This design was run with a modified .lib file in place of the original IHP SG13G2 PDK's. Gate delays, capacitances and power were changed (see the excerpt below), so these are not the results of the original IHP SG13G2. The PDK's .lef, .gds and wire RC files are unchanged.

<file path="config.mk">
export PLATFORM = ihp-sg13g2
export DESIGN_NAME = qpu_itcm_arbiter
export DESIGN_NICKNAME = d
export VERILOG_FILES = /design/src/rtl/qpu_itcm_arbiter.sv
export SDC_FILE = /design/constraint.sdc
export NUM_CORES = 1
export LEC_CHECK = 0
export ABC_AREA = 1
export BUFFER_PORTS_ARGS = -buffer_cell sg13g2_buf_1
export CAP_MARGIN = 0
export CORE_MARGIN = 25
export CORE_UTILIZATION = 37
export DETAILED_ROUTE_END_ITERATION = 10
export GPL_ROUTABILITY_DRIVEN = 1
export LIB_FILES = /design/modified/sg13g2_stdcell_typ_1p20V_25C.lib
export MAX_ROUTING_LAYER = Metal4
export PLACE_DENSITY = 0.88
export SYNTH_ARGS = -nofsm -noshare
export SYNTH_HDL_FRONTEND = slang
export SYNTH_SLANG_ARGS = --single-unit
export TNS_END_PERCENT = 20
</file>
<file path="constraint.sdc">
create_clock -name clk -period 1.8 [get_ports clk]
set_input_delay 0.45 -clock clk [delete_from_list [all_inputs] [get_ports clk]]
set_output_delay 0.45 -clock clk [all_outputs]
set_load 0.01 [all_outputs]
</file>
<file path="src/rtl/qpu_itcm_arbiter.sv">
// qpu_itcm_arbiter: shares the single ITCM ICB port between the IFU fetch path
// (read-only) and the host program-loader path (read/write).
//
// Commands pass straight through with no added latency. Grants alternate
// round-robin between the two requesters. Once a command is presented but not
// yet accepted, the grant stays locked to that requester so the ICB command
// remains stable. The requester ID of every accepted command goes into a small
// in-order FIFO, and the FIFO head steers each ITCM response back to its issuer.
//
// Ports:
//   clk, rst              clock, synchronous active-high reset
//   ifu_icb_cmd_*         IFU command channel (address only, always a read)
//   ifu_icb_rsp_*         IFU response channel
//   ldr_icb_cmd_*         loader command channel (addr/read/wdata/wmask)
//   ldr_icb_rsp_*         loader response channel
//   itcm_icb_cmd_*        muxed command channel to the ITCM
//   itcm_icb_rsp_*        response channel from the ITCM
//   arb_busy              commands outstanding, lock held, or a request pending
module qpu_itcm_arbiter #(
    parameter int unsigned ADDR_W     = 16,
    parameter int unsigned DATA_W     = 32,
    parameter int unsigned OUTS_DEPTH = 2
) (
    input  logic                  clk,
    input  logic                  rst,

    input  logic                  ifu_icb_cmd_valid,
    output logic                  ifu_icb_cmd_ready,
    input  logic [ADDR_W-1:0]     ifu_icb_cmd_addr,
    output logic                  ifu_icb_rsp_valid,
    input  logic                  ifu_icb_rsp_ready,
    output logic                  ifu_icb_rsp_err,
    output logic [DATA_W-1:0]     ifu_icb_rsp_rdata,

    input  logic                  ldr_icb_cmd_valid,
    output logic                  ldr_icb_cmd_ready,
    input  logic [ADDR_W-1:0]     ldr_icb_cmd_addr,
    input  logic                  ldr_icb_cmd_read,
    input  logic [DATA_W-1:0]     ldr_icb_cmd_wdata,
    input  logic [DATA_W/8-1:0]   ldr_icb_cmd_wmask,
    output logic                  ldr_icb_rsp_valid,
    input  logic                  ldr_icb_rsp_ready,
    output logic                  ldr_icb_rsp_err,
    output logic [DATA_W-1:0]     ldr_icb_rsp_rdata,

    output logic                  itcm_icb_cmd_valid,
    input  logic                  itcm_icb_cmd_ready,
    output logic [ADDR_W-1:0]     itcm_icb_cmd_addr,
    output logic                  itcm_icb_cmd_read,
    output logic [DATA_W-1:0]     itcm_icb_cmd_wdata,
    output logic [DATA_W/8-1:0]   itcm_icb_cmd_wmask,
    input  logic                  itcm_icb_rsp_valid,
    output logic                  itcm_icb_rsp_ready,
    input  logic                  itcm_icb_rsp_err,
    input  logic [DATA_W-1:0]     itcm_icb_rsp_rdata,

    output logic                  arb_busy
);

    localparam int unsigned PTR_W = (OUTS_DEPTH > 1) ? $clog2(OUTS_DEPTH) : 1;
    localparam int unsigned CNT_W = $clog2(OUTS_DEPTH + 1);
    localparam logic [CNT_W-1:0] DEPTH_C = CNT_W'(OUTS_DEPTH);
    localparam logic [PTR_W-1:0] LAST_PTR = PTR_W'(OUTS_DEPTH - 1);

    typedef enum logic {
        ReqIfu = 1'b0,
        ReqLdr = 1'b1
    } req_e;

    // Outstanding-ID FIFO: one bit per entry, set means the loader issued it.
    logic [OUTS_DEPTH-1:0] id_fifo_q, id_fifo_d;
    logic [PTR_W-1:0]      rd_ptr_q, rd_ptr_d;
    logic [PTR_W-1:0]      wr_ptr_q, wr_ptr_d;
    logic [CNT_W-1:0]      count_q, count_d;
    logic                  lock_q, lock_d;
    req_e                  lock_id_q, lock_id_d;
    req_e                  last_grant_q, last_grant_d;

    logic not_full;
    logic fifo_empty;
    logic grant_vld;
    req_e grant_id;
    req_e head_id;
    logic cmd_push;
    logic rsp_pop;

    function automatic logic [PTR_W-1:0] ptr_inc(input logic [PTR_W-1:0] p);
        if (p == LAST_PTR) begin
            return '0;
        end
        return p + PTR_W'(1);
    endfunction

    assign not_full   = (count_q != DEPTH_C);
    assign fifo_empty = (count_q == '0);
    assign head_id    = req_e'(id_fifo_q[rd_ptr_q]);

    // Grant selection: a pending lock wins, otherwise round-robin on ties.
    always_comb begin
        grant_vld = 1'b0;
        grant_id  = ReqIfu;
        if (lock_q) begin
            grant_vld = 1'b1;
            grant_id  = lock_id_q;
        end else if (ifu_icb_cmd_valid && ldr_icb_cmd_valid) begin
            grant_vld = 1'b1;
            grant_id  = (last_grant_q == ReqIfu) ? ReqLdr : ReqIfu;
        end else if (ifu_icb_cmd_valid) begin
            grant_vld = 1'b1;
            grant_id  = ReqIfu;
        end else if (ldr_icb_cmd_valid) begin
            grant_vld = 1'b1;
            grant_id  = ReqLdr;
        end
    end

    // Command mux. IFU commands are always plain reads.
    always_comb begin
        itcm_icb_cmd_valid = 1'b0;
        itcm_icb_cmd_addr  = '0;
        itcm_icb_cmd_read  = 1'b0;
        itcm_icb_cmd_wdata = '0;
        itcm_icb_cmd_wmask = '0;
        ifu_icb_cmd_ready  = 1'b0;
        ldr_icb_cmd_ready  = 1'b0;
        if (grant_vld) begin
            if (grant_id == ReqLdr) begin
                itcm_icb_cmd_valid = ldr_icb_cmd_valid && not_full;
                itcm_icb_cmd_addr  = ldr_icb_cmd_addr;
                itcm_icb_cmd_read  = ldr_icb_cmd_read;
                itcm_icb_cmd_wdata = ldr_icb_cmd_wdata;
                itcm_icb_cmd_wmask = ldr_icb_cmd_wmask;
                ldr_icb_cmd_ready  = itcm_icb_cmd_ready && not_full;
            end else begin
                itcm_icb_cmd_valid = ifu_icb_cmd_valid && not_full;
                itcm_icb_cmd_addr  = ifu_icb_cmd_addr;
                itcm_icb_cmd_read  = 1'b1;
                ifu_icb_cmd_ready  = itcm_icb_cmd_ready && not_full;
            end
        end
    end

    // Response routing from the FIFO head. An empty FIFO consumes nothing.
    always_comb begin
        ifu_icb_rsp_valid  = 1'b0;
        ifu_icb_rsp_err    = 1'b0;
        ifu_icb_rsp_rdata  = '0;
        ldr_icb_rsp_valid  = 1'b0;
        ldr_icb_rsp_err    = 1'b0;
        ldr_icb_rsp_rdata  = '0;
        itcm_icb_rsp_ready = 1'b0;
        if (!fifo_empty) begin
            if (head_id == ReqLdr) begin
                ldr_icb_rsp_valid  = itcm_icb_rsp_valid;
                ldr_icb_rsp_err    = itcm_icb_rsp_err;
                ldr_icb_rsp_rdata  = itcm_icb_rsp_rdata;
                itcm_icb_rsp_ready = ldr_icb_rsp_ready;
            end else begin
                ifu_icb_rsp_valid  = itcm_icb_rsp_valid;
                ifu_icb_rsp_err    = itcm_icb_rsp_err;
                ifu_icb_rsp_rdata  = itcm_icb_rsp_rdata;
                itcm_icb_rsp_ready = ifu_icb_rsp_ready;
            end
        end
    end

    assign cmd_push = itcm_icb_cmd_valid && itcm_icb_cmd_ready;
    assign rsp_pop  = itcm_icb_rsp_valid && itcm_icb_rsp_ready;
    assign arb_busy = !fifo_empty || lock_q || ifu_icb_cmd_valid || ldr_icb_cmd_valid;

    always_comb begin
        id_fifo_d    = id_fifo_q;
        wr_ptr_d     = wr_ptr_q;
        rd_ptr_d     = rd_ptr_q;
        count_d      = count_q;
        last_grant_d = last_grant_q;
        lock_id_d    = lock_id_q;
        // Lock exactly while a presented command waits; the handshake clears it.
        lock_d       = itcm_icb_cmd_valid && !itcm_icb_cmd_ready;
        if (lock_d) begin
            lock_id_d = grant_id;
        end
        if (cmd_push) begin
            id_fifo_d[wr_ptr_q] = grant_id;
            wr_ptr_d            = ptr_inc(wr_ptr_q);
            last_grant_d        = grant_id;
        end
        if (rsp_pop) begin
            rd_ptr_d = ptr_inc(rd_ptr_q);
        end
        unique case ({cmd_push, rsp_pop})
            2'b10:   count_d = count_q + CNT_W'(1);
            2'b01:   count_d = count_q - CNT_W'(1);
            default: count_d = count_q;
        endcase
    end

    always_ff @(posedge clk) begin
        if (rst) begin
            id_fifo_q    <= '0;
            wr_ptr_q     <= '0;
            rd_ptr_q     <= '0;
            count_q      <= '0;
            lock_q       <= 1'b0;
            lock_id_q    <= ReqIfu;
            last_grant_q <= ReqLdr;  // IFU wins the first tie
        end else begin
            id_fifo_q    <= id_fifo_d;
            wr_ptr_q     <= wr_ptr_d;
            rd_ptr_q     <= rd_ptr_d;
            count_q      <= count_d;
            lock_q       <= lock_d;
            lock_id_q    <= lock_id_d;
            last_grant_q <= last_grant_d;
        end
    end

endmodule

</file>
<file path="ihp-sg13g2_excerpts/config.mk">
# Excerpt of ihp-sg13g2/config.mk
# The design's config.mk overrides what is set with ?=.
export DONT_USE_CELLS += \
sg13g2_lgcp_1 \
sg13g2_sighold \
sg13g2_slgcp_1 \
sg13g2_dfrbp_2
export IO_PLACER_V ?= Metal2
export IO_PLACER_H ?= Metal3
export MIN_ROUTING_LAYER    ?= Metal2
export MAX_ROUTING_LAYER    ?= Metal5
</file>
<file path="ihp-sg13g2_excerpts/tech.lef">
# Excerpt of ihp-sg13g2/lef/sg13g2_tech.lef
LAYER Metal2
  TYPE ROUTING ;
  DIRECTION VERTICAL ;
  PITCH 0.48 ;
  WIDTH 0.20 ;
END Metal2
LAYER Metal3
  TYPE ROUTING ;
  DIRECTION HORIZONTAL ;
  PITCH 0.42 ;
  WIDTH 0.20 ;
END Metal3
LAYER Metal4
  TYPE ROUTING ;
  DIRECTION VERTICAL ;
  PITCH 0.48 ;
  WIDTH 0.20 ;
END Metal4
LAYER Metal5
  TYPE ROUTING ;
  DIRECTION HORIZONTAL ;
  PITCH 0.42 ;
  WIDTH 0.20 ;
END Metal5
# Excerpt of ihp-sg13g2/lef/sg13g2_stdcell.lef
SITE CoreSite
  CLASS CORE ;
  SIZE 0.48 BY 3.78 ;
END CoreSite
</file>
<file path="ihp-sg13g2_excerpts/setRC.tcl">
# Excerpt of ihp-sg13g2/setRC.tcl
# kohm/um and pF/um, for estimates until the routed wires are extracted.
set_layer_rc -layer Metal2 -resistance 2.53519E-03 -capacitance 1.69121E-04
set_layer_rc -layer Metal3 -resistance 1.54329E-03 -capacitance 1.82832E-04
set_layer_rc -layer Metal4 -resistance 6.31424E-04 -capacitance 1.66454E-04
set_layer_rc -layer Metal5 -resistance 6.84051E-04 -capacitance 8.57431E-05
set_wire_rc -signal -resistance 2.07259E-03 -capacitance 1.73072E-04
set_wire_rc -clock -resistance 2.48603E-03 -capacitance 1.44812E-04
</file>
<file path="ihp-sg13g2_excerpts/modified/cells.lib">
/* Modified .lib (not the original IHP SG13G2 values) */
/* An excerpt, not the whole library; the values are the modified ones that the flow read. It holds,
   for a selection of cell families, the type with the most total area after synthesis of run 1. It
   also covers part of the worst setup path after synthesis of run 1. Delay tables are given for
   some arcs of that path, cut to the rows and columns near its slews and loads. Further tables are
   examples, with their first few index points only. Everything else is left out. */
/* /design/modified/sg13g2_stdcell_typ_1p20V_25C.lib (modified) */
library (sg13g2_stdcell_typ_1p20V_25C) {
  delay_model : table_lookup;
  capacitive_load_unit (1,pf);
  leakage_power_unit : "1pW";
  time_unit : "1ns";
  voltage_unit : "1V";
  nom_voltage : 1.2;
  power_lut_template (POWER_7x7ds1) {
    variable_1 : input_transition_time;
    variable_2 : total_output_net_capacitance;
  }
  lu_table_template (TIMING_DELAY_7x7ds1) {
    variable_1 : input_net_transition;
    variable_2 : total_output_net_capacitance;
  }
  power_lut_template (passive_POWER_7x1ds1) {
    variable_1 : input_transition_time;
  }
  cell (sg13g2_a21oi_1) {
    area : 9.072;
    cell_leakage_power : 235.823;
    pin (Y) {
      direction : "output";
      function : "!((A1*A2)+B1)";
      timing () {
        related_pin : "A1";
        timing_sense : negative_unate;
        timing_type : combinational;
        cell_rise (TIMING_DELAY_7x7ds1) {
          index_1 ("0.0186, 0.0966");
          index_2 ("0.001, 0.0234");
          values ( \
            "0.0342444, 0.130453", \
            "0.0530329, 0.154148" \
          );
        }
      }
    }
    pin (A1) {
      direction : "input";
      capacitance : 0.00355643;
      rise_capacitance : 0.00352339;
      fall_capacitance : 0.00358947;
    }
    pin (A2) {
      direction : "input";
      capacitance : 0.0035984;
      rise_capacitance : 0.00365307;
      fall_capacitance : 0.00354373;
    }
    pin (B1) {
      direction : "input";
      capacitance : 0.00339638;
      rise_capacitance : 0.00347958;
      fall_capacitance : 0.00331319;
    }
  }
  cell (sg13g2_and2_1) {
    area : 9.072;
    cell_leakage_power : 200.911;
    pin (X) {
      direction : "output";
      function : "(A*B)";
      timing () {
        related_pin : "A";
        timing_sense : positive_unate;
        timing_type : combinational;
        cell_fall (TIMING_DELAY_7x7ds1) {
          index_1 ("0.0186, 0.0966");
          index_2 ("0.001, 0.0234, 0.039");
          values ( \
            "0.0456682, 0.0909614, 0.11925", \
            "0.0728494, 0.119272, 0.147674" \
          );
        }
      }
    }
    pin (A) {
      direction : "input";
      capacitance : 0.00292394;
      rise_capacitance : 0.00292603;
      fall_capacitance : 0.00292185;
    }
    pin (B) {
      direction : "input";
      capacitance : 0.00291654;
      rise_capacitance : 0.00297792;
      fall_capacitance : 0.00285515;
    }
  }
  cell (sg13g2_buf_1) {
    area : 7.2576;
    cell_leakage_power : 223.944;
    pin (X) {
      direction : "output";
      function : "A";
    }
    pin (A) {
      direction : "input";
      capacitance : 0.00262553;
      rise_capacitance : 0.00265957;
      fall_capacitance : 0.0025915;
    }
  }
  cell (sg13g2_buf_2) {
    area : 9.072;
    pin (X) {
      direction : "output";
      function : "A";
      timing () {
        related_pin : "A";
        timing_sense : positive_unate;
        timing_type : combinational;
        cell_fall (TIMING_DELAY_7x7ds1) {
          index_1 ("0.0186, 0.0966");
          index_2 ("0.001, 0.0468, 0.078");
          values ( \
            "0.053722, 0.10786, 0.138781", \
            "0.0856493, 0.140931, 0.171927" \
          );
        }
      }
    }
    pin (A) {
      direction : "input";
      capacitance : 0.00303834;
      rise_capacitance : 0.00308908;
      fall_capacitance : 0.0029876;
    }
  }
  cell (sg13g2_buf_4) {
    area : 14.5152;
    pin (X) {
      direction : "output";
      function : "A";
      timing () {
        related_pin : "A";
        timing_sense : positive_unate;
        timing_type : combinational;
        cell_fall (TIMING_DELAY_7x7ds1) {
          index_1 ("0.0186, 0.0966");
          index_2 ("0.001, 0.0936");
          values ( \
            "0.0549512, 0.111448", \
            "0.0878637, 0.145248" \
          );
        }
      }
    }
    pin (A) {
      direction : "input";
      capacitance : 0.00429449;
      rise_capacitance : 0.00447667;
      fall_capacitance : 0.00411233;
    }
  }
  cell (sg13g2_dfrbpq_1) {
    area : 48.9888;
    cell_leakage_power : 898.508;
    pin (Q) {
      direction : "output";
      function : "IQ";
      timing () {
        related_pin : "CLK";
        timing_sense : non_unate;
        timing_type : rising_edge;
        cell_rise (TIMING_DELAY_7x7ds1) {
          index_1 ("0.0186, 0.0966, 0.174");
          index_2 ("0.001, 0.0234");
          values ( \
            "0.206332, 0.292454", \
            "0.255926, 0.342807", \
            "0.289809, 0.37653" \
          );
        }
      }
    }
    pin (CLK) {
      direction : "input";
      capacitance : 0.00362828;
      rise_capacitance : 0.00388985;
      fall_capacitance : 0.00332312;
      internal_power () {
        rise_power (passive_POWER_7x1ds1) {
          index_1 ("0.0186, 0.0966, 0.174");
          values ( \
            "0.00961072, 0.00927463, 0.0092976" \
          );
        }
      }
    }
    pin (D) {
      direction : "input";
      capacitance : 0.0018597;
      rise_capacitance : 0.00184648;
      fall_capacitance : 0.00187293;
    }
    pin (RESET_B) {
      direction : "input";
      capacitance : 0.00666352;
      rise_capacitance : 0.00667653;
      fall_capacitance : 0.00665268;
    }
    ff (IQ,IQN) {
      clear : "RESET_B'";
      clocked_on : "CLK";
      next_state : "D";
    }
  }
  cell (sg13g2_inv_1) {
    area : 5.4432;
    cell_leakage_power : 144.907;
    pin (Y) {
      direction : "output";
      function : "!(A)";
      timing () {
        related_pin : "A";
        timing_sense : negative_unate;
        timing_type : combinational;
        cell_rise (TIMING_DELAY_7x7ds1) {
          index_1 ("0.0186, 0.0966");
          index_2 ("0.001, 0.0234");
          values ( \
            "0.0250889, 0.103574", \
            "0.0485967, 0.155402" \
          );
        }
      }
      internal_power () {
        related_pin : "A";
        rise_power (POWER_7x7ds1) {
          index_1 ("0.0186, 0.0966, 0.174");
          index_2 ("0.001, 0.0234");
          values ( \
            "0.00127543, 0.00164013", \
            "0.00127505, 0.00143711", \
            "0.00142918, 0.00139033" \
          );
        }
      }
    }
    pin (A) {
      direction : "input";
      capacitance : 0.00395708;
      rise_capacitance : 0.0040285;
      fall_capacitance : 0.00388568;
    }
  }
  cell (sg13g2_nand2_1) {
    area : 7.2576;
    cell_leakage_power : 111.306;
    pin (Y) {
      direction : "output";
      function : "!(A*B)";
      timing () {
        related_pin : "A";
        timing_sense : negative_unate;
        timing_type : combinational;
        cell_fall (TIMING_DELAY_7x7ds1) {
          index_1 ("0.0186, 0.0966, 0.174");
          index_2 ("0.001, 0.0234");
          values ( \
            "0.0235165, 0.0968308", \
            "0.0412863, 0.129167", \
            "0.0513027, 0.156934" \
          );
        }
      }
    }
    pin (A) {
      direction : "input";
      capacitance : 0.00317452;
      rise_capacitance : 0.0032204;
      fall_capacitance : 0.00312864;
    }
    pin (B) {
      direction : "input";
      capacitance : 0.00327593;
      rise_capacitance : 0.00340563;
      fall_capacitance : 0.00314622;
    }
  }
  cell (sg13g2_nor2b_1) {
    area : 9.072;
    pin (Y) {
      direction : "output";
      function : "!(A+!B_N)";
      timing () {
        related_pin : "B_N";
        timing_sense : positive_unate;
        timing_type : combinational;
        cell_rise (TIMING_DELAY_7x7ds1) {
          index_1 ("0.0186, 0.0966");
          index_2 ("0.001, 0.0234, 0.039");
          values ( \
            "0.0553558, 0.156463, 0.225605", \
            "0.0811803, 0.182478, 0.251833" \
          );
        }
      }
    }
    pin (A) {
      direction : "input";
      capacitance : 0.00312812;
      rise_capacitance : 0.0032072;
      fall_capacitance : 0.00304905;
    }
    pin (B_N) {
      direction : "input";
      capacitance : 0.00242455;
      rise_capacitance : 0.00245686;
      fall_capacitance : 0.00239224;
    }
  }
  cell (sg13g2_nor3_1) {
    area : 9.072;
    cell_leakage_power : 171.151;
    pin (Y) {
      direction : "output";
      function : "!(A+B+C)";
      internal_power () {
        related_pin : "C";
        rise_power (POWER_7x7ds1) {
          index_1 ("0.0186, 0.0966");
          index_2 ("0.001, 0.0234, 0.039");
          values ( \
            "0.00243701, 0.00270508, 0.0026998", \
            "0.00232626, 0.00252908, 0.00254145" \
          );
        }
      }
    }
    pin (A) {
      direction : "input";
      capacitance : 0.00322175;
      rise_capacitance : 0.00317804;
      fall_capacitance : 0.00326545;
    }
    pin (B) {
      direction : "input";
      capacitance : 0.00323382;
      rise_capacitance : 0.00322354;
      fall_capacitance : 0.00324411;
    }
    pin (C) {
      direction : "input";
      capacitance : 0.00310167;
      rise_capacitance : 0.00318451;
      fall_capacitance : 0.00301883;
    }
  }
  cell (sg13g2_o21ai_1) {
    area : 9.072;
    cell_leakage_power : 159.566;
    pin (Y) {
      direction : "output";
      function : "!((A1+A2)*B1)";
      timing () {
        related_pin : "A1";
        timing_sense : negative_unate;
        timing_type : combinational;
        cell_rise (TIMING_DELAY_7x7ds1) {
          index_1 ("0.0186, 0.0966");
          index_2 ("0.001, 0.0234");
          values ( \
            "0.0755309, 0.252699", \
            "0.107744, 0.289316" \
          );
        }
      }
    }
    pin (A1) {
      direction : "input";
      capacitance : 0.00367499;
      rise_capacitance : 0.00377596;
      fall_capacitance : 0.00357402;
    }
    pin (A2) {
      direction : "input";
      capacitance : 0.00364125;
      rise_capacitance : 0.00384502;
      fall_capacitance : 0.00343749;
    }
    pin (B1) {
      direction : "input";
      capacitance : 0.0034985;
      rise_capacitance : 0.00359659;
      fall_capacitance : 0.00340041;
    }
  }
  cell (sg13g2_or2_1) {
    area : 9.072;
    cell_leakage_power : 141.321;
    pin (X) {
      direction : "output";
      function : "(A+B)";
      timing () {
        related_pin : "A";
        timing_sense : positive_unate;
        timing_type : combinational;
        cell_rise (TIMING_DELAY_7x7ds1) {
          index_1 ("0.0186, 0.0966, 0.174");
          index_2 ("0.001, 0.0234");
          values ( \
            "0.0580577, 0.126011", \
            "0.0963363, 0.164829", \
            "0.121022, 0.19041" \
          );
        }
      }
    }
    pin (A) {
      direction : "input";
      capacitance : 0.00293781;
      rise_capacitance : 0.00292657;
      fall_capacitance : 0.00294905;
    }
    pin (B) {
      direction : "input";
      capacitance : 0.00273357;
      rise_capacitance : 0.00279526;
      fall_capacitance : 0.00267187;
    }
  }
  cell (sg13g2_tiehi) {
    area : 7.2576;
    cell_leakage_power : 84.1958;
    pin (L_HI) {
      direction : "output";
      function : "1";
    }
  }
}
</file>
# results with the modified .lib
# Word-level counts from Yosys, hierarchy flattened
# Cells that the tools add are included.
[totals]
ff_bits = 9
inputBits = 110
output_inout_bits = 126
wordCells = 82
[op_classes]
eq_ne = 3
addsub = 4
muxes = 50
magnitude_cmp = 3
reduce_logical = 15
[op_table]
columns = ["operator", "n"]
rows = [
  ["32-bit two-way mux", 6],
  ["1-bit two-way mux", 37],
  ["16-bit two-way mux", 2],
  ["1-bit logical AND", 8],
  ["4-bit two-way mux", 2],
  ["1-bit by 2-bit < comparator with 1-bit output (second input constant)", 2],
  ["2-bit case mux with 2 select lines", 1],
  ["1-bit logical OR", 3],
  ["1-bit adder (second input constant)", 2],
  ["2-bit by 1-bit adder with 2-bit output (second input constant)", 1],
  ["2-bit bitwise mux", 1],
  ["2-bit by 1-bit == test with 1-bit output (second input constant)", 1],
  ["2-bit == test (second input constant)", 1],
  ["1-bit zero test", 2],
  ["2-bit zero test", 1],
  ["2-bit != test (second input constant)", 1],
  ["2-bit nonzero test", 1],
  ["2-bit by 1-bit subtractor with 2-bit output (second input constant)", 1],
  ["1-bit demux with 1-bit select", 1],
  ["1-bit >= comparator (second input constant)", 1],
]

# Depth between registers and ports, before layout
# Gate-level depths: netlist of run 1.
[depth]
ltp_word = 9
ltp_mapped = 10
depth_no_buf = 9

# Worst setup path after synthesis of run 1
# No wires, ideal clock.
[synth_path]
path_type = "input -> output"
from = "input port ldr_icb_cmd_valid"
to = "output port itcm_icb_cmd_wdata[0]"
arrival_ps = 960
t_required_ps = 1350
n_path_buf = 3
path_slack_ps = 390
cell_stages = 7
path_cell_list = "nor2b_1 nand2_1 and2_1 buf_2 buf_4 buf_2 nor2b_1"
[synth_via]
elab_chain_cells = 6
word_cells_on_any_way = 10
classes_between = "mux: 9; reduce/logical: 1"
[synth_rtl]
columns = ["element", "line", "source"]
rows = [
  ["from (decl)", "35", "input logic ldr_icb_cmd_valid,"],
  ["1-bit two-way mux", "111", "end else if (ldr_icb_cmd_valid) begin"],
  ["1-bit two-way mux", "108", "end else if (ifu_icb_cmd_valid) begin"],
  ["1-bit two-way mux", "105", "end else if (ifu_icb_cmd_valid && ldr_icb_cmd_valid) begin"],
  ["1-bit two-way mux", "102", "if (lock_q) begin"],
  ["32-bit two-way mux", "127", "if (grant_id == ReqLdr) begin"],
  ["32-bit two-way mux (*)", "126", "if (grant_vld) begin"],
  ["to (decl)", "50", "output logic [DATA_W-1:0] itcm_icb_cmd_wdata,"],
]
# Mark *: on every way between the ends. The rest lies on a longest branch, timed or not.

# Worst setup path after layout of run 1
[layout_path]
from = "input port ldr_icb_cmd_valid"
to = "output port itcm_icb_cmd_wdata[29]"
# The elaborated chain is that of the path after synthesis.

# Use of the excerpt's cells after synthesis of run 1
[synth_cells_by_type]
columns = ["cell", "n", "total_area_um2"]
rows = [
  ["nor3_1", 71, 644.1],
  ["dfrbpq_1", 9, 440.9],
  ["nor2b_1", 38, 344.7],
  ["inv_1", 62, 337.5],
  ["a21oi_1", 23, 208.7],
  ["o21ai_1", 16, 145.2],
  ["nand2_1", 19, 137.9],
  ["buf_1", 13, 94.3],
  ["buf_2", 8, 72.6],
  ["buf_4", 2, 29.0],
  ["and2_1", 1, 9.1],
  ["or2_1", 1, 9.1],
  ["tiehi", 1, 7.3],
  ["other types (10)", 29, 261.2],
  ["all cells", 293, 2741.5],
]

# Worst setup path after synthesis of run 1, arc by arc
# No wires, ideal clock.
[synth_launch]
path_type = "input -> output"
input_arrival_ns = 0.4500
[synth_path_arcs]
columns = ["cell", "arc", "edge_in_out", "input_slew_ns", "load_cap_pF", "arc_delay_ns"]
rows = [
  ["nor2b_1", "B_N -> Y", "rise -> rise", 0.0000, 0.0032, 0.0592],
  ["nand2_1", "A -> Y", "rise -> fall", 0.0413, 0.0060, 0.0462],
  ["and2_1", "A -> X", "fall -> fall", 0.0391, 0.0030, 0.0569],
  ["buf_2", "A -> X", "fall -> fall", 0.0178, 0.0292, 0.0868],
  ["buf_4", "A -> X", "fall -> fall", 0.0498, 0.0332, 0.0879],
  ["buf_2", "A -> X", "fall -> fall", 0.0358, 0.0305, 0.0958],
  ["nor2b_1", "A -> Y", "fall -> rise", 0.0516, 0.0100, 0.0774],
]
[synth_path_end]
arrival_ns = 0.9600
t_required_ns = 1.3500
path_slack_ns = 0.3900

# results with the modified .lib
==> qor.yml, run 1 <==
viasPerCell: 4.84
cellLeakagePower_nw: 273
fp.dieH_um: 136
fin_area_mm2: 0.00462
core.rowCount: 22
arrival_ns: 1.20
max_slew_margin_pct: 93.1
grt_pass1_wl_um: 19400
power_w: 0.000794
hp-start: "id_fifo_q[1]$_SDFFE_PP0P_"
pin_count: 236
multi_input_area_mm2: 0.00174
place_area_mm2: 0.00457
synth_cells: 293
critical_path_class: "in2out"
htreeDepth: 1
fill_cells: 441
cts_buffers: 3
rsz0062_at_grt: "no"
cp-start-kind: "primary input"
tightest_slew_ns: 0.173
netlist_area_mm2: 0.00274
min_to: "id_fifo_q[1]$_SDFFE_PP0P_"
clk_pin_slew_ns: 0.04
setup_tns_ns: 0
place_ws_ns: 0.158
initial_core_util_pct: 38.6
worstSetupEndpointType: "primary output"
synth_warnings: 1
final_util_pct: 65.0
vias: 2672
clock_path_buffers: 2
drtIter0Drc: 230
yosysUniqueCellTypes: 23
port_buffers: 235
setup_violations: 0
cts_setup_buffers: 0
wire_per_inst_um: 25.6
finalWorstSetupSlack_ns: 0.151
cts_resized: 0
reg2regPathDepth: 7
post-dp-hpwl_um: 13200
clkSinkCount: 9
route.detailed.drc: 0
ir_drop_uv: 2200
syn_to_final_growth_pct: 68.4
max_freq_ghz: 0.606
clock_latency_ns: 0.15
gp_congestion: 0.773
seqCellArea_um2: 441
slew_viol_final: 0
hold_viol_final: 0
worst_r2r_endpoint: "id_fifo_q[1]$_SDFFE_PP0P_"
clockRootBuffer: "buf_4"
holdPathStages: 2
hold_buffers: 0
drive_above_1_share_pct: 2.36
fin_crit_sh_pct: 91.6
die_w_um: 136
grt-ovfl-total: 0
ys_seq_elements: 9
die-area_mm2: 0.0185
status: "finished clean"
num_antenna_cells: 0
drv_fanout: 0
power_density_mw_per_mm2: 172
fp.coreArea_mm2: 0.00711
track_usage_pct: 13.6
crit_required_ns: 1.35
wirelength_um: 14100
min_path_type: "reg2reg"
ff2ff_setup_slack_ns: 0.76
cts_tree: "done"
grt_pass1_vias: 2546
final.min_clock_period_ns: 1.65
clock_skew_ns: 0.000332
avgSynthCellArea_um2: 9.36
r2r-start: "lock_q$_SDFF_PP0_"
nWellTaps: 0
drv_cap: 0
antenna_found_initial: 0
ant_nets: 0
dr.pass1.iters: 4
grt_max_degree: 9
cp_max_fo: 8
yosysSeqAreaShare_pct: 16.1
fin_nets: 663
kinds of logic after synthesis:
| family | share of synthesized area, % |
|---|---|
| AO/OA/AOI/OAI | 13.3 |
| buffers and inverters | 20.3 |
| flip-flops | 16.1 |
| other | 0.265 |
| AND/OR/NAND/NOR | 50.1 |
worst max path at each step:
stage                            start                     end  slack (ns)  cells past startpoint
3_3_place_gp         ldr_icb_cmd_valid    itcm_icb_cmd_addr[0]        0.20                      8
6_report             ldr_icb_cmd_valid  itcm_icb_cmd_wdata[29]        0.15                      8
3_5_place_dp         ldr_icb_cmd_valid  itcm_icb_cmd_wdata[14]        0.16                      8
4_1_cts        count_q[0]$_SDFFE_PP0P_                arb_busy        0.15                      7
2_1_floorplan        ldr_icb_cmd_valid   itcm_icb_cmd_wdata[0]        0.39                      7
5_1_grt        count_q[0]$_SDFFE_PP0P_                arb_busy        0.02                      7
layer usage:
| layer | vias to the layer above | track usage, % | wire (µm) |
|---|---|---|---|
| Metal1 | 1443 | - | - |
| Metal2 | 1156 | 24.3 | 7060 |
| Metal3 | 73 | 15.6 | 6540 |
| Metal4 | 0 | 0.279 | 509 |
| Metal5 | - | - | 0 |
sequential cells by signal, summed over array words and instances, names as in the netlist:
| signal | flops |
|---|---|
| id_fifo_q | 2 |
| lock_q | 1 |
| last_grant_q | 1 |
| rd_ptr_q | 1 |
| lock_id_q | 1 |
| count_q | 2 |
| wr_ptr_q | 1 |
Yosys cell counts:
cell / number / area [µm²]
a21oi_1: 23 / 209
nand2b_1: 2 / 18.1
or2_1: 1 / 9.07
nor2_1: 9 / 65.3
nor3_2: 1 / 16.3
dfrbpq_1: 9 / 441
buf_2: 8 / 72.6
o21ai_1: 16 / 145
nand2_2: 2 / 21.8
nor2b_1: 38 / 345
nor3_1: 71 / 644
and2_1: 1 / 9.07
nand2_1: 19 / 138
a22oi_1: 1 / 10.8
inv_1: 62 / 337
nand3_1: 8 / 72.6
inv_2: 3 / 21.8
nand4_1: 1 / 10.9
nor2_2: 1 / 10.9
tiehi: 1 / 7.26
buf_4: 2 / 29.0
buf_1: 13 / 94.3
nor2b_2: 1 / 12.7
area by class of cell:
cell class | count | share of cell area (%)
repair buffers | 270 | 42.5
inverters | 65 | 7.78
clock inverters | 1 | 0.118
multi-input cells | 195 | 37.7
tie cells | 9 | 1.42
flip-flops and latches | 9 | 9.55
clock buffers | 3 | 0.943
critical path, stage by stage:
cell,delay [ns]
buf_1,0.07
nor2b_1,0.09
nand2_1,0.05
and2_1,0.10
buf_1,0.13
buf_1,0.14
nor2b_1,0.06
buf_1,0.10
power by group:
group          internal [W]  switching (W)
clock             0.0000406      0.0000496
combinational      0.000129       0.000315
sequential         0.000251     0.00000802
total              0.000421       0.000373
placed cells by master, fill, tap and decap left out:
master    Yosys  layout
or2_1         1       1
dfrbpq_1      9       9
nor3_2        1       1
nand2_1      19      19
nor2b_1      38      38
buf_2         8       2
nor2_1        9       9
nand2b_1      2       2
inv_2         3       3
nand2_2       2       2
nand4_1       1       1
and2_1        1       1
nor2b_2       1       1
o21ai_1      16      16
nand3_1       8       8
nor2_2        1       1
a21oi_1      23      23
inv_1        62      63
nor3_1       71      71
buf_4         2       3
tiehi         1       9
a22oi_1       1       1
buf_1        13     268
per-stage QoR:
step                hold slack [ns]  cells
CTS                           0.352    552
global placement              0.326    548
detailed placement            0.339    548
floorplan                     0.313    301
global route                  0.379    552
finish                        0.347    552
No activity file was read; power rests on OpenSTA's default activity.
==> run 2: changes to the inputs <==
Settings changed: CELL_PAD_IN_SITES_DETAIL_PLACEMENT set to 1, CELL_PAD_IN_SITES_GLOBAL_PLACEMENT set to 1, CORE_MARGIN 25 to 20, CORE_UTILIZATION 37 to 22, PLACE_DENSITY 0.88 to not set, PLACE_DENSITY_LB_ADDON set to 0.1.
# results with the modified .lib
==> run 2 against run 1 <==
Compared with the run above: combinational power grew 2%; clock skew increased by 0.0027 ns; design area increased by 1.1%; critical path depth did not move; total power increased by 1.8%; worst hold slack lost 0.0065 ns.
==> qor.yml, run 2 (same netlist as run 1, synthesis figures left out) <==
track_usage_pct: 11.9  # -1.7 points
cellLeakagePower_nw: 593  # +120%
fin_nets: 667  # +0.60%
cp_top_family: "buffers and inverters"
critical_path_class: "in2out"
clock_skew_ns: 0.00306  # +0.00273 ns
mostFrequentLayoutCells: "buf_1 (270), nor3_1 (71), inv_1 (63)"
dr.pass1.iters: 4  # unchanged
worstSetupEndpointType: "primary output"
fin_crit_sh_pct: 93.7  # +2.1 points
cts_buffers: 3  # unchanged
crit_path_end: "itcm_icb_cmd_addr[3]"
crit_chain: "buf_1, nand2_1, nand2_1, and2_1, buf_1, buf_1, a21oi_1, buf_1"
cp_num_cells: 8  # unchanged
final.min_clock_period_ns: 1.69  # +0.0383 ns
fp.coreArea_mm2: 0.0118  # +66%
antenna_found_initial: 0  # unchanged
crit_top_cell: "buf_1"
power_density_mw_per_mm2: 173  # +0.69%
gp_congestion: 0.848  # +9.7%
cp-start-kind: "primary input"
setup_tns_ns: 0  # unchanged
fp.dieH_um: 152  # +11%
clockRootBuffer: "buf_4"
wire_per_inst_um: 26.9  # +5.2%
htreeDepth: 1  # unchanged
ff2ff_setup_slack_ns: 0.60  # -0.16 ns
min_path_type: "reg2reg"
port_buffers: 235  # unchanged
cp_slowest_cell: "buf_1"
cts_setup_buffers: 0  # unchanged
multi_input_area_mm2: 0.00174  # unchanged
hold_viol_final: 0  # unchanged
fill_cells: 1062  # +140%
core.rowCount: 28  # +27%
reg2regPathDepth: 10  # +3
grt_max_degree: 9  # unchanged
worst_r2r_endpoint: "count_q[1]$_SDFFE_PP0P_"
r2r-start: "rd_ptr_q$_SDFFE_PP0P_"
hold_buffers: 0  # unchanged
rsz0062_at_grt: "no"
worst-path-buf-inv: 4  # unchanged
arrival_ns: 1.24  # +0.04 ns
viasPerCell: 4.83  # -0.24%
grt-ovfl-total: 0  # unchanged
grt_pass1_vias: 2878  # +13%
die-area_mm2: 0.0230  # +24%
drv_cap: 0  # unchanged
reg_top3: "count_q x2, id_fifo_q x2"
metal4_length_um: 198  # -61%
clk_pin_slew_ns: 0.04  # about the same
hold_slack_ns: 0.340  # -0.00646 ns
clock_path_buffers: 2  # unchanged
die_w_um: 152  # +11%
wirelength_um: 15000  # +6.0%
seqCellArea_um2: 441  # unchanged
tightest_slew_ns: 0.164  # -0.00940 ns
pin_count: 236  # unchanged
grt_pass1_wl_um: 21800  # +13%
wl_metal3_um: 7110  # +8.7%
cts_resized: 0  # unchanged
post-dp-hpwl_um: 13900  # +5.4%
ant_nets: 0  # unchanged
drtIter0Drc: 97  # -58%
clkSinkCount: 9  # unchanged
route.detailed.drc: 0  # unchanged
setup.worst_path.start: "ifu_icb_cmd_valid"
setup_violations: 0  # unchanged
initial_core_util_pct: 23.3  # -15 points
slowest_delay_ns: 0.17  # +0.03 ns
drv_fanout: 0  # unchanged
num_antenna_cells: 0  # unchanged
max_slew_margin_pct: 93.5  # +0.37 points
max_freq_ghz: 0.593  # -2.3%
syn_to_final_growth_pct: 70.3
ir_drop_uv: 1670  # -24%
nWellTaps: 0  # unchanged
final_common_cell: "buf_1"
cp_max_fo: 8  # unchanged
cts_tree: "done"
wirelength_metal2_um: 7650  # +8.3%
crit_required_ns: 1.35  # about the same
status: "finished clean"
vias: 2685  # +0.49%
slew_viol_final: 0  # unchanged
drive_above_1_share_pct: 2.70  # +0.34 points
clock_latency_ns: 0.15  # about the same
run 2: metrics by stage:
stage | setup WS, ns | total power [W] | instance area [µm²] | cells | util, %
2_1_floorplan | 0.390 | 0.000513 | 2800 | 301 | -
3_3_place_gp | 0.132 | 0.000712 | 4620 | 552 | 39.2
3_5_place_dp | 0.0989 | 0.000722 | 4620 | 552 | 39.2
4_1_cts | 0.0994 | 0.000820 | 4670 | 556 | 39.6
5_1_grt | 0.00829 | 0.000883 | 4670 | 556 | 39.6
6_report | 0.113 | 0.000809 | 4670 | 556 | 39.6
run 2: power breakdown:
| group | total [W] | switching, W | internal, W |
|---|---|---|---|
| clock network | 0.0000951 | 0.0000540 | 0.0000407 |
| logic | 0.000455 | 0.000321 | 0.000134 |
| registers | 0.000259 | 0.00000762 | 0.000251 |
run 2: how the worst min path moves through the flow:
stage                                    from  depth (start not counted)  slack (ns)                   endpoint
floorplan           id_fifo_q[1]$_SDFFE_PP0P_                          2        0.31  id_fifo_q[1]$_SDFFE_PP0P_
global placement    id_fifo_q[1]$_SDFFE_PP0P_                          2        0.33  id_fifo_q[1]$_SDFFE_PP0P_
detailed placement  id_fifo_q[1]$_SDFFE_PP0P_                          2        0.33  id_fifo_q[1]$_SDFFE_PP0P_
CTS                 id_fifo_q[1]$_SDFFE_PP0P_                          2        0.35  id_fifo_q[1]$_SDFFE_PP0P_
global route           lock_id_q$_SDFFE_PP0P_                          2        0.37     lock_id_q$_SDFFE_PP0P_
finish              id_fifo_q[1]$_SDFFE_PP0P_                          2        0.34  id_fifo_q[1]$_SDFFE_PP0P_
run 2: worst min-delay path, stage by stage, from the launching register on:
cell,delay [ns]
dfrbpq_1,0.24
a21oi_1,0.04
nor3_1,0.02
run 2: layout make-up:
class / count / share of cell area (%)
Clock inverter: 1 / 0.117
Multi-Input combinational cell: 195 / 37.2
Sequential cell: 9 / 9.44
Timing Repair Buffer: 274 / 43.2
Tie cell: 9 / 1.40
Inverter: 65 / 7.70
Clock buffer: 3 / 0.933
run 2: routing by layer:
metal   GRT usage, %  share of wire, %
Metal4             0               1.3
Metal2          20.9                51
Metal5             -                 0
Metal3          14.1                48
==> run 3: changes to the inputs <==
--- a/constraint.sdc
+++ b/constraint.sdc
@@ -3,2 +3,2 @@
 set_output_delay 0.45 -clock clk [all_outputs]
-set_load 0.01 [all_outputs]
+set_load 0.05 [all_outputs]
# results with the modified .lib
==> run 3 against run 2 <==
Compared with the run above: design area rose by 26%; clock skew fell by 0.0013 ns; critical path depth shrank 1; critical endpoint is now ldr_icb_rsp_rdata[9].
==> qor.yml, run 3 (same netlist as run 1, synthesis figures left out) <==
status: "finished clean"
fill_cells: 987  # -7.1%
cp-start-kind: "register"
seqCellArea_um2: 443  # +0.41%
htreeDepth: 1  # unchanged
reg2regPathDepth: 9  # -1
grt_max_degree: 9  # unchanged
track_usage_pct: 13.0  # +1.1 points
clkSinkCount: 9  # unchanged
clock_path_buffers: 2  # unchanged
wirelength_metal2_um: 8690  # +14%
power_density_mw_per_mm2: 205  # +18%
reg_top3: "count_q x2, id_fifo_q x2"
hold_slack_ns: 0.348  # +0.00782 ns
metal4_length_um: 71  # -64%
cp_slowest_cell: "dfrbpq_1"
drv_cap: 0  # unchanged
slew_viol_final: 0  # unchanged
ff2ff_setup_slack_ns: 0.76  # +0.16 ns
slowest_delay_ns: 0.28  # +0.11 ns
fp.coreArea_mm2: 0.0118  # unchanged
wire_per_inst_um: 29.2  # +8.6%
crit_required_ns: 1.35  # about the same
clockRootBuffer: "buf_4"
antenna_found_initial: 0  # unchanged
arrival_ns: 1.24  # about the same
syn_to_final_growth_pct: 115
clock_latency_ns: 0.15  # about the same
critical_path_class: "reg2out"
final_common_cell: "buf_1"
cellLeakagePower_nw: 579  # -2.4%
cp_max_fo: 8  # unchanged
pin_count: 236  # unchanged
initial_core_util_pct: 23.3  # unchanged
cp_top_family: "buffers and inverters"
core.rowCount: 28  # unchanged
worst-path-buf-inv: 4  # unchanged
multi_input_area_mm2: 0.00174  # +0.10%
drive_above_1_share_pct: 19.8  # +17 points
hp-start: "id_fifo_q[1]$_SDFFE_PP0P_"
hold_viol_final: 0  # unchanged
crit_chain: "nand2b_1, nand2_2, inv_2, buf_1, buf_1, nor3_1, buf_1"
die_w_um: 152  # unchanged
ir_drop_uv: 3210  # +93%
grt_pass1_wl_um: 23600  # +8.4%
route.detailed.drc: 0  # unchanged
gp_congestion: 0.812  # -4.3%
final.min_clock_period_ns: 1.69  # +0.00150 ns
mostFrequentLayoutCells: "buf_1 (180), nor3_1 (71), buf_8 (71)"
grt_pass1_vias: 2868  # -0.35%
die-area_mm2: 0.0230  # unchanged
rsz0062_at_grt: "no"
post-dp-hpwl_um: 15300  # +9.6%
worst_r2r_endpoint: "count_q[1]$_SDFFE_PP0P_"
viasPerCell: 4.83  # about the same
nWellTaps: 0  # unchanged
port_buffers: 235  # unchanged
fin_crit_sh_pct: 93.8  # about the same
min_to: "id_fifo_q[1]$_SDFFE_PP0P_"
fin_nets: 671  # +0.60%
ant_nets: 0  # unchanged
cts_buffers: 3  # unchanged
r2r-start: "rd_ptr_q$_SDFFE_PP0P_"
tightest_slew_ns: 0.237  # +0.0735 ns
max_slew_margin_pct: 90.5  # -2.9 points
hold_buffers: 0  # unchanged
grt-ovfl-total: 0  # unchanged
fp.dieH_um: 152  # unchanged
holdPathStages: 2  # unchanged
wl_metal3_um: 7590  # +6.9%
num_antenna_cells: 0  # unchanged
dr.pass1.iters: 4  # unchanged
crit_top_cell: "buf_1"
worstSetupEndpointType: "primary output"
setup_violations: 0  # unchanged
vias: 2704  # +0.71%
max_freq_ghz: 0.592  # about the same
clock_skew_ns: 0.00174  # -0.00132 ns
clk_pin_slew_ns: 0.04  # about the same
setup_tns_ns: 0  # unchanged
drv_fanout: 0  # unchanged
min_path_type: "reg2reg"
wirelength_um: 16400  # +9.4%
drtIter0Drc: 117  # +21%
cts_tree: "done"
## run 3: where the power goes
group          switching [W]  total [W]  internal (W)
Combinational       0.000629   0.000851      0.000222
Sequential        0.00000793   0.000260      0.000252
Clock              0.0000542  0.0000952     0.0000407
Total               0.000691    0.00121      0.000515
## run 3: through the flow
step	total power [W]	worst slack, ns	util [%]	cell area, µm²	std cells
after floorplan	0.000790	0.208	-	2800	301
after global placement	0.00110	0.113	49.4	5820	556
after detailed placement	0.00111	0.0714	49.4	5820	556
after CTS	0.00121	0.0556	49.8	5870	560
after global routing	0.00128	0.00433	50.0	5900	560
final	0.00121	0.111	50.0	5900	560
## run 3: worst min-delay path: stages, from the launching register on
cell	delay, ns
dfrbpq_1	0.24
a21oi_1	0.04
nor3_1	0.03
## run 3: final cells by class
cell class              count  share of cell area, %
clock buffers               3                  0.738
clock inverters             1                 0.0923
inverters                  65                   6.09
repair buffers            278                   55.0
tie cells                   9                   1.11
flip-flops and latches      9                   7.51
multi-input cells         195                   29.5
## run 3: worst max path at each step
stage / start / endpoint / slack (ns) / cells past startpoint
3_5_place_dp: ifu_icb_cmd_valid / itcm_icb_cmd_addr[8] / 0.07 / 9
2_1_floorplan: ldr_icb_cmd_valid / itcm_icb_cmd_wdata[0] / 0.21 / 7
3_3_place_gp: ifu_icb_cmd_valid / itcm_icb_cmd_addr[5] / 0.11 / 9
5_1_grt: rd_ptr_q$_SDFFE_PP0P_ / ldr_icb_rsp_rdata[9] / 0.004 / 7
6_report: rd_ptr_q$_SDFFE_PP0P_ / ldr_icb_rsp_rdata[9] / 0.11 / 7
4_1_cts: count_q[0]$_SDFFE_PP0P_ / ifu_icb_rsp_rdata[29] / 0.06 / 7
## run 3: timing repair
| action | CTS | global route |
|---|---|---|
| resized for setup | 0 | 18 |
| endpoints found under the setup margin | 0 | 50 |
| setup buffers | 0 | 0 |
## run 3: metal layers
| layer | global-route usage [%] | vias to the layer above | share of wire [%] |
|---|---|---|---|
| Metal3 | 15.2 | 8 | 46 |
| Metal5 | - | - | 0 |
| Metal1 | - | 1452 | - |
| Metal4 | 0 | 0 | 0.43 |
| Metal2 | 23.3 | 1244 | 53 |
